`src/rtl/fb_write_scheduler.sv`:
```
// Frame buffer write scheduler: round-robin pixel arbitration between two draw engines,
// vblank-synchronised buffer swap and an optional clear sweep of the new back buffer.
module fb_write_scheduler #(
    parameter int H_RES = 640,
    parameter int V_RES = 480,
    parameter int X_W   = 10,
    parameter int Y_W   = 10
) (
    input  logic           clk,
    input  logic           rst_n,
    input  logic           vblank,
    input  logic           frame_done,
    input  logic           clear_en,
    input  logic [23:0]    clear_color,
    input  logic           req0_valid,
    output logic           req0_ready,
    input  logic [X_W-1:0] req0_x,
    input  logic [Y_W-1:0] req0_y,
    input  logic [23:0]    req0_rgb,
    input  logic           req1_valid,
    output logic           req1_ready,
    input  logic [X_W-1:0] req1_x,
    input  logic [Y_W-1:0] req1_y,
    input  logic [23:0]    req1_rgb,
    output logic           wr_en,
    output logic [X_W-1:0] wr_x,
    output logic [Y_W-1:0] wr_y,
    output logic [7:0]     wr_r,
    output logic [7:0]     wr_g,
    output logic [7:0]     wr_b,
    output logic           swap,
    output logic           busy,
    output logic [15:0]    frame_count
);

    typedef enum logic [1:0] {DRAW, WAIT_VBLANK, SWAP, CLEAR} state_t;

    localparam logic [X_W-1:0] X_LAST = X_W'(H_RES - 1);
    localparam logic [Y_W-1:0] Y_LAST = Y_W'(V_RES - 1);
    localparam logic [X_W:0]   H_LIM  = (X_W + 1)'(H_RES);
    localparam logic [Y_W:0]   V_LIM  = (Y_W + 1)'(V_RES);

    state_t         state, state_next;
    logic           last_grant;
    logic           grant0, grant1;
    logic           req0_in, req1_in;
    logic [X_W-1:0] x_cnt;
    logic [Y_W-1:0] y_cnt;

    assign req0_in    = ({1'b0, req0_x} < H_LIM) && ({1'b0, req0_y} < V_LIM);
    assign req1_in    = ({1'b0, req1_x} < H_LIM) && ({1'b0, req1_y} < V_LIM);
    assign req0_ready = grant0;
    assign req1_ready = grant1;

    // Under contention the requester that did not win the last handshake is granted.
    always_comb begin
        grant0     = 1'b0;
        grant1     = 1'b0;
        state_next = state;
        case (state)
            DRAW: begin
                if (req0_valid && (!req1_valid || last_grant)) begin
                    grant0 = 1'b1;
                end else if (req1_valid) begin
                    grant1 = 1'b1;
                end
                if (frame_done) begin
                    state_next = WAIT_VBLANK;
                end
            end
            WAIT_VBLANK: begin
                if (vblank) begin
                    state_next = SWAP;
                end
            end
            SWAP: begin
                state_next = clear_en ? CLEAR : DRAW;
            end
            CLEAR: begin
                if (x_cnt == X_LAST && y_cnt == Y_LAST) begin
                    state_next = DRAW;
                end
            end
            default: state_next = DRAW;
        endcase
    end

    // swap and busy are registered from the next state so they line up with the state register.
    always_ff @(posedge clk or negedge rst_n) begin
        if (!rst_n) begin
            state       <= DRAW;
            last_grant  <= 1'b1;
            wr_en       <= 1'b0;
            wr_x        <= '0;
            wr_y        <= '0;
            wr_r        <= '0;
            wr_g        <= '0;
            wr_b        <= '0;
            swap        <= 1'b0;
            busy        <= 1'b0;
            frame_count <= '0;
            x_cnt       <= '0;
            y_cnt       <= '0;
        end else begin
            state <= state_next;
            busy  <= (state_next != DRAW);
            swap  <= (state_next == SWAP);
            wr_en <= 1'b0;
            if (state == SWAP) begin
                frame_count <= frame_count + 16'd1;
                x_cnt       <= '0;
                y_cnt       <= '0;
            end
            if (grant0) begin
                last_grant <= 1'b0;
                if (req0_in) begin
                    wr_en <= 1'b1;
                    wr_x  <= req0_x;
                    wr_y  <= req0_y;
                    {wr_r, wr_g, wr_b} <= req0_rgb;
                end
            end else if (grant1) begin
                last_grant <= 1'b1;
                if (req1_in) begin
                    wr_en <= 1'b1;
                    wr_x  <= req1_x;
                    wr_y  <= req1_y;
                    {wr_r, wr_g, wr_b} <= req1_rgb;
                end
            end
            if (state == CLEAR) begin
                wr_en <= 1'b1;
                wr_x  <= x_cnt;
                wr_y  <= y_cnt;
                {wr_r, wr_g, wr_b} <= clear_color;
                if (x_cnt == X_LAST) begin
                    x_cnt <= '0;
                    y_cnt <= y_cnt + 1'b1;
                end else begin
                    x_cnt <= x_cnt + 1'b1;
                end
            end
        end
    end

endmodule

```
`config.mk`:
```
export PLATFORM = asap7
export DESIGN_NAME = fb_write_scheduler
export DESIGN_NICKNAME = d
export VERILOG_FILES = /design/src/rtl/fb_write_scheduler.sv
export SDC_FILE = /design/constraint.sdc
export NUM_CORES = 1
export LEC_CHECK = 0
export BUFFER_PORTS_ARGS = -buffer_cell BUFx3_ASAP7_75t_R
export CORE_MARGIN = 1.2
export CORE_UTILIZATION = 57
export CORNER = BC
export DETAILED_ROUTE_END_ITERATION = 6
export GPL_ROUTABILITY_DRIVEN = 0
export GPL_TIMING_DRIVEN = 0
export PLACE_DENSITY = 0.9
export SETUP_SLACK_MARGIN = 20.0
export SLEW_MARGIN = 20
export SYNTH_ARGS = -nofsm -noshare
export SYNTH_HDL_FRONTEND = slang
export SYNTH_SLANG_ARGS = --single-unit
```
`constraint.sdc`:
```
# times in ps, capacitances in fF
create_clock -name clk -period 390 [get_ports clk]
set_input_delay 58.5 -clock clk [delete_from_list [all_inputs] [get_ports clk]]
set_output_delay 58.5 -clock clk [all_outputs]
set_load 2 [all_outputs]
```
# --- After elaboration in Yosys (flattened, before gate mapping) ---
# Cells that the tools add are included.
word_totals:
  register_bits: 86
  output_inout_bits: 65
  word_cells: 88
classes:
  n_reduce_logical: 13
  muxes: 48
  order_cmp: 4
  eq_ne: 7
  addsub: 3
op_table:
  columns: ["operator", "count"]
  rows:
  - ["two-way mux 10 bit", 16]
  - ["two-way mux 8 bit", 15]
  - ["adder 10 x 1 -> 10 bit (second input constant)", 2]
  - ["< comparator 10 bit (second input constant)", 2]
  - ["< comparator 10 x 9 -> 1 bit (second input constant)", 2]
  - ["adder 16 x 1 -> 16 bit (second input constant)", 1]
  - ["two-way mux 1 bit", 12]
  - ["equality test 10 bit (second input constant)", 1]
  - ["equality test 10 x 9 -> 1 bit (second input constant)", 1]
  - ["two-way mux 2 bit", 4]
  - ["case mux 2 bit (4 select lines)", 1]
  - ["equality test 2 bit (second input constant)", 3]
  - ["nonzero test 2 bit", 3]
  - ["nonzero test 3 bit", 2]
  - ["logical AND 1 bit", 4]
  - ["inequality test 3 x 1 -> 1 bit (second input constant)", 1]
  - ["AND reduction 3 bit", 1]
  - ["equality test 2 x 1 -> 1 bit (second input constant)", 1]
  - ["zero test 2 bit", 1]
  - ["zero test 1 bit", 1]
  - ["logical OR 1 bit", 1]

# --- Logic depth before layout (Yosys ltp) ---
# Gate-level depths: netlist of run 1.
logic_depth:
  word_depth: 8
  mapped_depth: 8
  mapped_depth_nobuf: 6

# --- Least setup slack after synthesis of run 1 ---
# OpenSTA, ideal clock, no wires.
synth_timing:
  path_kind: "input to register"
  start: "input port req0_x[8]"
  end: "register wr_x[1]"
  arrival_ps: 213.0
  setup_time_ps: 14.7
  required_ps: 375.3
  n_path_buf: 2
  path_stages: 7
  path_slack_ps: 162.3
  cell_sequence: "OA21x2 -> OR5x1 -> OA211x2 -> BUFx2 -> INVx1 -> BUFx2 -> OA21x2"
synth_between:
  elab_chain_cells: 4
synth_rtl:
  columns: ["item", "line_no", "text"]
  rows:
  - ["start: declaration", "17", "input logic [X_W-1:0] req0_x,"]
  - ["< comparator 10 bit", "50", "assign req0_in = ({1'b0, req0_x} < H_LIM) && ({1'b0, req0_y} < V_LIM);"]
  - ["logical AND 1 bit", "50", null]
  - ["inequality test 3 x 1 -> 1 bit (no line)", null, null]
  - ["AND reduction 3 bit (no line)", null, null]
  - ["end signal: assignment", "118", "wr_x <= req0_x;"]
  - ["end signal: assignment", "126", "wr_x <= req1_x;"]
  - ["end signal: assignment", "133", "wr_x <= x_cnt;"]
  - ["end: declaration", "26", "output logic [X_W-1:0] wr_x,"]
# Every way passes these cells.
# A chain may end at the register's enable or synchronous reset.

# --- Worst setup path after layout of run 1 ---
layout_timing:
  start: "register last_grant"
  end: "output port req0_ready"
layout_between:
  elab_chain_cells: 4
layout_rtl:
  columns: ["item", "line_no", "text"]
  rows:
  - ["start: declaration", "44", "logic last_grant;"]
  - ["start signal: assignment", "92", "last_grant <= 1'b1;"]
  - ["start signal: assignment", "115", "last_grant <= 1'b0;"]
  - ["start signal: assignment", "123", "last_grant <= 1'b1;"]
  - ["logical OR 1 bit", "62", "if (req0_valid && (!req1_valid || last_grant)) begin"]
  - ["logical AND 1 bit", "62", null]
  - ["two-way mux 1 bit", "62", null]
  - ["two-way mux 1 bit", "60", "case (state)"]
  - ["end: declaration", "16", "output logic req0_ready,"]
# Every way passes these cells.

==> results of run 1 <==
report_power, final:
group	switching [mW]	total, mW	internal, mW
clock network	0.113	0.242	0.129
registers	0.0347	0.333	0.299
logic	0.119	0.270	0.150
registers in the layout, indices dropped and copies added, names as in the netlist, 2 cells and up:
register,flops
frame_count,16
wr_x,10
wr_y,10
x_cnt,10
y_cnt,10
wr_b,8
wr_g,8
wr_r,8
state,2
cells by family after synthesis:
logic type / count (synthesis) / synth area share [%]
XOR/XNOR: 18 / 3.90
other: 1 / 0.0588
flip-flops: 86 / 43.8
buffers and inverters: 120 / 8.86
AO/OA/AOI/OAI: 143 / 20.8
AND/OR/NAND/NOR: 185 / 22.6
worst min path at each step:
stage | endpoint | slack [ps]
final | swap | 20
after global routing | swap | 18
after CTS | swap | 19
after detailed placement | wr_x[0] | 38
after global placement | wr_x[0] | 38
after floorplan | last_grant | 33
final cells by class:
cell class | instances | share of cell area, %
multi-input combinational | 346 | 35.7
clock inverter | 1 | 0.0887
tie | 86 | 3.82
tap | 82 | 2.43
inverter | 82 | 3.64
sequential | 86 | 33.1
timing repair buffer | 183 | 16.2
clock buffer | 15 | 2.01
buffer | 38 | 3.05
Yosys cell counts (6+ instances only):
master        n  area [um^2]
AND2x2       68         5.95
AND3x1       33         2.89
AO21x1       71         6.21
AO32x1        7        0.816
AOI211x1      7         1.22
BUFx2        34         2.48
DFFASRHQNx1  86         32.6
INVx1        82         3.59
NAND2x1      11        0.962
NOR2x1       14         1.22
OA211x2       6        0.700
OA21x2       16         1.63
OA22x2       24         3.50
OAI21x1       6        0.700
OR2x2        13         1.14
OR3x1        14         1.22
OR4x1        22         2.25
OR5x1         6        0.700
XNOR2x2      15         2.41
cells in the final DEF, fill, tap and decap left out, types with 9 or more instances in the layout:
| cell | netlist | routed |
|---|---|---|
| BUFx4 | 0 | 9 |
| OR2x2 | 13 | 13 |
| TIEHIx1 | 1 | 86 |
| DFFASRHQNx1 | 86 | 86 |
| NAND2x1 | 11 | 11 |
| OR3x1 | 14 | 14 |
| NOR2x1 | 14 | 14 |
| BUFx3 | 1 | 184 |
| OA21x2 | 16 | 16 |
| OA22x2 | 24 | 24 |
| AND2x2 | 68 | 68 |
| INVx1 | 82 | 82 |
| BUFx2 | 34 | 35 |
| OR4x1 | 22 | 22 |
| AND3x1 | 33 | 33 |
| XNOR2x2 | 15 | 15 |
| AO21x1 | 71 | 71 |
through the flow:
| stage | instances | utilization (%) |
|---|---|---|
| finish | 919 | 78.5 |
| global placement | 903 | 76.9 |
| global route | 919 | 78.5 |
| floorplan | 638 | - |
| detailed placement | 903 | 76.9 |
| CTS | 919 | 78.5 |
routing by layer:
layer	global-route usage (%)	part of all wire, %	up-vias
M1	-	-	2323
M2	26.3	30	3343
M3	24.2	47	667
M4	4.49	15	146
M5	5.79	7.2	2
M6	0	0	0
M7	0	0	-
==> impl_metrics.json, run 1 <==
{
  "crit_cells": 5,
  "crit_path_start": "last_grant",
  "core-area_um2": 126,
  "layout-drive-gt1-share_pct": 45.9,
  "syn_to_final_growth_pct": 32.5,
  "r2r_slack_ps": 133,
  "placed_area_um2": 96.5,
  "routed_wl_um": 1970,
  "hold_start": "vblank",
  "end_kind": "output port",
  "vias": 6481,
  "min_period_ps": 321,
  "r2r_cells": 7,
  "post-route-period-util_pct": 82.3,
  "grt_pass1_wl_um": 3040,
  "path_clk_slew_ps": 19,
  "maxSlewViolCount": 0,
  "required_ps": 332,
  "status": "complete, no violations",
  "root_buffer": "BUFx4",
  "critical_path.max_fanout": 10,
  "cts_setup_buffers": 0,
  "multiInputGateArea_um2": 35.2,
  "drcViolationCount": 0,
  "start_util_pct": 59.3,
  "final_antenna_net_count": 0,
  "ctsLongestPathBuffers": 2,
  "cts_buffers": 9,
  "critPathSlowestCell": "DFFASRHQNx1",
  "io_pins": 184,
  "nets": 951,
  "cap_violations": 0,
  "place.port_buffers": 183,
  "path_cells": "NAND2x1 > NAND2x1 > INVx1 > BUFx2 > BUFx3",
  "grt_usage_pct": 12.3,
  "wl_m2_um": 594,
  "cp.arrival_ps": 262,
  "reg2reg_from": "last_grant",
  "insertion_delay_ps": 49,
  "regArea_um2": 32.6,
  "die_y_um": 13.8,
  "cts_num_sinks": 86,
  "slew_headroom_pct": 32.2,
  "ys_seq_elements": 86,
  "max_stage_delay_ps": 58,
  "async_flop_share_pct": 100,
  "cts_hold_buf": 0,
  "synthFlopType": "DFFASRHQNx1",
  "leakage_nw": 57.6,
  "finClkSkew_ps": 3.62,
  "dieArea_um2": 191,
  "worstSetupPathType": "reg2out",
  "setup-violations-final": 0,
  "hold_ws_ps": 20.2,
  "crit_path_frequent_cell": "NAND2x1",
  "htree_levels": 3,
  "syn_area_per_cell_um2": 0.135,
  "cts_resized": 0,
  "r2r_end": "wr_b[5]",
  "tightest_slew_ps": 217,
  "antennaDiodeCount": 0,
  "rows": 41,
  "wl_per_cell_um": 2.14,
  "post-place-ws_ps": 119,
  "grt_pass1_vias": 6008,
  "die_x_um": 13.8,
  "fin_area_um2": 98.6,
  "path_buf_inv": 3,
  "gr-total-overflow": 0,
  "synthCells": 553,
  "fin_tns_setup_ps": 0,
  "ys_warn_count": 1,
  "first_pass_iters": 4,
  "setup_ws_ps": 69.1,
  "synth_cell_types": 29,
  "cts_tree": "built",
  "crit_path_end": "req0_ready",
  "start_kind": "flip-flop",
  "rsz0062_at_grt": "no",
  "routed-wl-m4_um": 298,
  "power_density_nw_per_um2": 8570,
  "m3_length_um": 932,
  "crit_family": "buffers and inverters",
  "hold_depth": 2,
  "hold_class": "in2reg",
  "grt_max_degree": 87,
  "finalHoldViolCount": 0,
  "ir_worst_vdd_v": 0.00319,
  "clock.fmax_ghz": 3.12,
  "total_power_mw": 0.845,
  "place_hpwl_um": 1560,
  "fillers": 598,
  "ys_seq_area_share_pct": 43.8,
  "first_iter_violations": 201,
  "synth.cell_area_um2": 74.4,
  "vias_per_cell": 7.05
}
No activity file was read; power rests on OpenSTA's default activity.
==> run 2: changes to the inputs <==
ABC_AREA = 1   (was default)
CORE_UTILIZATION = 49   (was 57)
PLACE_DENSITY = 0.81   (was 0.9)
clock period = 280 ps   (was 390 ps; I/O delays follow)
==> run 2 against run 1 <==
Critical path depth decreased by 1; sequential cell count did not move; wire length down 1.2%; synthesized cell count up 15%; via count rose by 0.88%; die area increased by 23%; combinational power decreased by 45%; first-iteration DRC count decreased by 54%; power shrank 5.8%; sequential power fell by 7.5%; synthesized area is 9.9% higher; global-route usage shrank 2.2 points; critical path type unchanged; largest power group is now the clock network.
==> impl_metrics.json, run 2 <==
{
  "status": "complete, no violations",
  "wl_per_cell_um": 1.92,
  "ys_seq_elements": 86,
  "die_x_um": 15.3,
  "synthSimpleGateAreaFrac_pct": 22.4,
  "layout-drive-gt1-share_pct": 36.3,
  "cts_buffers": 9,
  "power_density_nw_per_um2": 7490,
  "ctsLongestPathBuffers": 2,
  "final_common_cell": "BUFx3",
  "cap_violations": 0,
  "gr-total-overflow": 0,
  "synth_xor_area_share_pct": 2.75,
  "leakage_nw": 58.7,
  "ys_seq_area_share_pct": 39.9,
  "synth_cell_types": 30,
  "antennaDiodeCount": 0,
  "r2r_cells": 8,
  "hold_class": "in2async",
  "synthCells": 637,
  "post-route-period-util_pct": 85.7,
  "worstSetupPathType": "reg2out",
  "ir_worst_vdd_v": 0.00269,
  "setup-violations-final": 0,
  "first_pass_iters": 4,
  "yosys.area.top_type": "DFFASRHQNx1",
  "routed_wl_um": 1950,
  "synth.cell_area_um2": 81.8,
  "fin_util_pct": 65.2,
  "syn_area_per_cell_um2": 0.128,
  "end_kind": "output port",
  "grt_usage_pct": 10.2,
  "largest_register_ffs": 16,
  "grt_pass1_wl_um": 3010,
  "cts_num_sinks": 86,
  "stdcell_count": 1015,
  "path_clk_slew_ps": 19,
  "io_pins": 184,
  "synth_most_common_cell": "INVx1",
  "fin_tns_setup_ps": 0,
  "nets": 1035,
  "required_ps": 238,
  "routed.top_layer": "M5",
  "syn_to_final_growth_pct": 30.0,
  "finalHoldViolCount": 0,
  "grt_pass1_vias": 6133,
  "routed-wl-m4_um": 202,
  "dieArea_um2": 235,
  "drcViolationCount": 0,
  "tightest_slew_ps": 245,
  "synthFlopType": "DFFASRHQNx1",
  "clock.fmax_ghz": 4.17,
  "die_y_um": 15.3,
  "root_buffer": "BUFx4",
  "synth_comb_area_leader": "compound AO/OA/AOI/OAI gates",
  "wl_m2_um": 639,
  "finClkSkew_ps": 2.94,
  "fillers": 919,
  "vias": 6538,
  "start_kind": "flip-flop",
  "m3_length_um": 945,
  "slew_headroom_pct": 23.4,
  "async_flop_share_pct": 100,
  "maxSlewViolCount": 0,
  "grt_max_degree": 87,
  "cts_setup_buffers": 0,
  "min_period_ps": 240,
  "first_iter_violations": 93,
  "regMostFlops": "frame_count",
  "core-area_um2": 163,
  "cts_resized": 0,
  "hold_ws_ps": 14.1,
  "cts_tree": "built",
  "synth_compound_gate_area_share_pct": 25.6,
  "rsz0062_at_grt": "no",
  "ys_warn_count": 1,
  "place.port_buffers": 183,
  "synthAdderAreaFrac_pct": 0,
  "synthTopCellsByCount": "INVx1 (105), AO21x1 (87), DFFASRHQNx1 (86)",
  "ys_top_cells_by_area": "DFFASRHQNx1 (40%), AO21x1 (9.3%), OAI21x1 (7.8%), NAND2x1 (7.3%), INVx1 (5.6%)",
  "insertion_delay_ps": 49,
  "rows": 47,
  "cp.arrival_ps": 198,
  "vias_per_cell": 6.44,
  "total_power_mw": 0.796,
  "layout_common_cells": "BUFx3 (189), INVx1 (105), AO21x1 (87)",
  "final_antenna_net_count": 0,
  "start_util_pct": 50.1,
  "synth_top_cell_area_share_pct": 39.9,
  "place_hpwl_um": 1570,
  "htree_levels": 3,
  "critical_path.max_fanout": 10,
  "cts_hold_buf": 0,
  "dpl.cell_count": 999
}
-- run 2: final timing paths --
| check | startpoint | endpoint | slack (ps) |
|---|---|---|---|
| max in group asynchronous | rst_n | last_grant | 176 |
| min reg2reg | wr_g[6] | wr_g[6] | 38 |
| min in group clk | vblank | swap | 15 |
| min | rst_n | wr_g[6] | 14 |
| max | state[0] | req1_ready | 40 |
| max reg2reg | state[0] | wr_y[5] | 43 |
-- run 2: report_power, final --
group	total, mW	switching (mW)	internal, mW
combinational	0.148	0.0622	0.0857
sequential	0.308	0.00538	0.303
clock	0.340	0.161	0.179
-- run 2: critical path, cell delays in order (launching register included) --
cell         delay (ps)
DFFASRHQNx1          58
AND2x4               28
OA211x2              29
BUFx2                17
BUFx3                15
-- run 2: through the flow --
| step | setup WS (ps) | instance area (um^2) |
|---|---|---|
| floorplan | 66.9 | 85.5 |
| global placement | 44.1 | 104 |
| finish | 40.0 | 106 |
| detailed placement | 42.5 | 104 |
| global route | 33.4 | 106 |
| CTS | 39.4 | 106 |
-- run 2: layout make-up --
class | count | area [um^2] | area share, %
multi-input cells | 409 | 41.6 | 39.1
flip-flops and latches | 86 | 32.6 | 30.7
repair buffers | 183 | 16.0 | 15.1
inverters | 106 | 4.65 | 4.37
tie cells | 86 | 3.76 | 3.54
plain buffers | 35 | 2.93 | 2.76
well taps | 94 | 2.74 | 2.58
clock buffers | 15 | 1.98 | 1.87
clock inverters | 1 | 0.0875 | 0.0823
-- run 2: cell families after synthesis --
family                    after synthesis
DFF                                    86
other                                   1
xor gates and xnor gates               14
AOI/OAI and AO/OA                     205
and+or+nand+nor                       190
buffers and inverters                 141
-- run 2: routing by layer --
metal / track usage, % / up-vias
M7: 0 / -
M3: 20.5 / 452
M1: - / 2514
M2: 21.6 / 3423
M6: 0 / 0
M5: 5.53 / 0
M4: 2.22 / 149
==> run 3: changes to the inputs <==
ABC_AREA = default   (was 1)
CORE_UTILIZATION = 48   (was 49)
==> run 3 against run 2 <==
Sequential cell count stayed put; clock power decreased by 4%; global-route usage is 0.41 points higher; hold slack improved by 0.64 ps; critical endpoint is now req0_ready; largest power group is now sequential cells; highest routed layer unchanged.
==> impl_metrics.json, run 3 (same netlist as run 1, synthesis figures left out) <==
{
  "status": "complete, no violations",
  "min_period_ps": 254,
  "post-place-ws_ps": 34.9,
  "grt_pass1_vias": 5858,
  "syn_to_final_growth_pct": 33.3,
  "cts_buffers": 9,
  "finalHoldViolCount": 0,
  "ctsLongestPathBuffers": 2,
  "rows": 45,
  "start_util_pct": 49.5,
  "place.port_buffers": 183,
  "grt_max_degree": 87,
  "first_pass_iters": 4,
  "r2r_end": "wr_y[2]",
  "hold_ws_ps": 14.7,
  "die_y_um": 14.9,
  "nets": 954,
  "cts_tree": "built",
  "cp.arrival_ps": 212,
  "core-area_um2": 150,
  "vias": 6302,
  "tightest_slew_ps": 207,
  "place_hpwl_um": 1550,
  "end_kind": "output port",
  "path_cells": "BUFx6f > AND3x1 > NAND2x2 > INVx2 > BUFx3 > BUFx3",
  "hold_class": "in2reg",
  "rsz0062_at_grt": "yes",
  "use_m4_pct": 2.55,
  "required_ps": 238,
  "final_common_cell": "BUFx3",
  "max_stage_delay_ps": 45,
  "layout-drive-gt1-share_pct": 46.4,
  "first_iter_violations": 84,
  "setup_ws_ps": 25.7,
  "r2r_slack_ps": 29,
  "die_x_um": 14.9,
  "post-route-period-util_pct": 90.8,
  "power_density_nw_per_um2": 11800,
  "routed_wl_um": 1930,
  "wl_per_cell_um": 2.08,
  "gr-total-overflow": 0,
  "setup-violations-final": 0,
  "path_buf_inv": 4,
  "m2_usage_pct": 23.0,
  "fillers": 784,
  "r2r_cells": 8,
  "cap_violations": 0,
  "finClkSkew_ps": 3.14,
  "critical_path.max_fanout": 10,
  "critPathSlowestCell": "DFFASRHQNx1",
  "ir_worst_vdd_v": 0.00339,
  "layout_common_cells": "BUFx3 (187), DFFASRHQNx1 (86), TIEHIx1 (86)",
  "final_antenna_net_count": 0,
  "crit_path_frequent_cell": "BUFx3",
  "insertion_delay_ps": 49,
  "slew_headroom_pct": 35.3,
  "hold_start": "vblank",
  "path_clk_slew_ps": 20,
  "largest_register_ffs": 16,
  "reg2reg_from": "last_grant",
  "top_usage_layer": "M2",
  "grt_usage_pct": 10.6,
  "htree_levels": 3,
  "drcViolationCount": 0,
  "fin_tns_setup_ps": 0,
  "start_kind": "flip-flop",
  "crit_family": "buffers and inverters",
  "root_buffer": "BUFx4",
  "leakage_nw": 57.9,
  "cts_num_sinks": 86,
  "regMostFlops": "frame_count",
  "io_pins": 184,
  "maxSlewViolCount": 0,
  "grt_pass1_wl_um": 3040,
  "hold_depth": 3,
  "vias_per_cell": 6.78,
  "antennaDiodeCount": 0,
  "hold_path_end": "swap",
  "gr-usage-m3_pct": 21.0,
  "worstSetupPathType": "reg2out",
  "dieArea_um2": 221,
  "clock.fmax_ghz": 3.93
}
[run 3: cell count changes in the layout (fill, tap and decap cells not counted), sizes merged, moves of 12 or more]
cell	previous run	this run
NAND2	70	11
OAI21	55	6
AND2	42	68
OA22	0	24
INV	107	85
OA21	38	16
NOR2	35	14
AND3	13	33
OR4	5	22
AOI21	17	2
XNOR2	1	16
OR3	0	14
AO21	87	74
OR2	1	13
[run 3: worst register-to-register path: cells and delay by family (launching register included)]
kind                   cells  stage delay (ps)
AND/OR/NAND/NOR            2               46
flip-flops                 1               46
AO/OA/AOI/OAI              2               52
buffers and inverters      4               94
[run 3: per-layer routing]
layer	vias up	routed length [um]	part of all wire, %
M1	2330	-	-
M2	3320	667	35
M3	515	920	48
M4	137	204	11
M5	0	140	7.2
M6	0	0	0
M7	-	0	0
[run 3: per-stage QoR]
step	instances	utilization (%)	power, mW	instance area [um^2]
finish	930	66.0	1.17	99.1
global route	930	66.0	1.21	99.1
CTS	928	65.9	1.17	99.0
detailed placement	911	64.4	0.845	96.8
global placement	911	64.4	0.840	96.8
floorplan	638	-	0.704	78.1
[run 3: how the worst max path moves through the flow]
| stage | start | end | slack (ps) | cells after the start |
|---|---|---|---|---|
| CTS | state[0] | req0_ready | 22 | 6 |
| finish | state[0] | req0_ready | 26 | 6 |
| detailed placement | last_grant | wr_x[3] | 35 | 7 |
| global route | state[0] | req0_ready | 19 | 6 |
| floorplan | last_grant | wr_x[1] | 53 | 7 |
| global placement | last_grant | wr_y[2] | 37 | 7 |
[run 3: final cells by class]
cell class	instances	area [um^2]	share of cell area (%)
Multi-Input combinational cell	346	35.3	35.6
Sequential cell	86	32.6	32.9
Timing Repair Buffer	186	16.3	16.4
Tie cell	86	3.76	3.79
Inverter	82	3.60	3.63
Buffer	38	3.02	3.04
Tap cell	90	2.62	2.65
Clock buffer	13	1.74	1.75
Clock inverter	3	0.262	0.265
[run 3: what timing repair did]
item	in CTS	in global routing
endpoints found under the hold margin	0	1
setup buffers	1	1
resized for setup	3	1
setup endpoints to repair	1	17
hold buffers	0	1
[run 3: report_power, final]
part / switching (mW) / internal [mW]
combinational: 0.168 / 0.214
sequential: 0.0452 / 0.416
clock: 0.164 / 0.164
total: 0.377 / 0.793
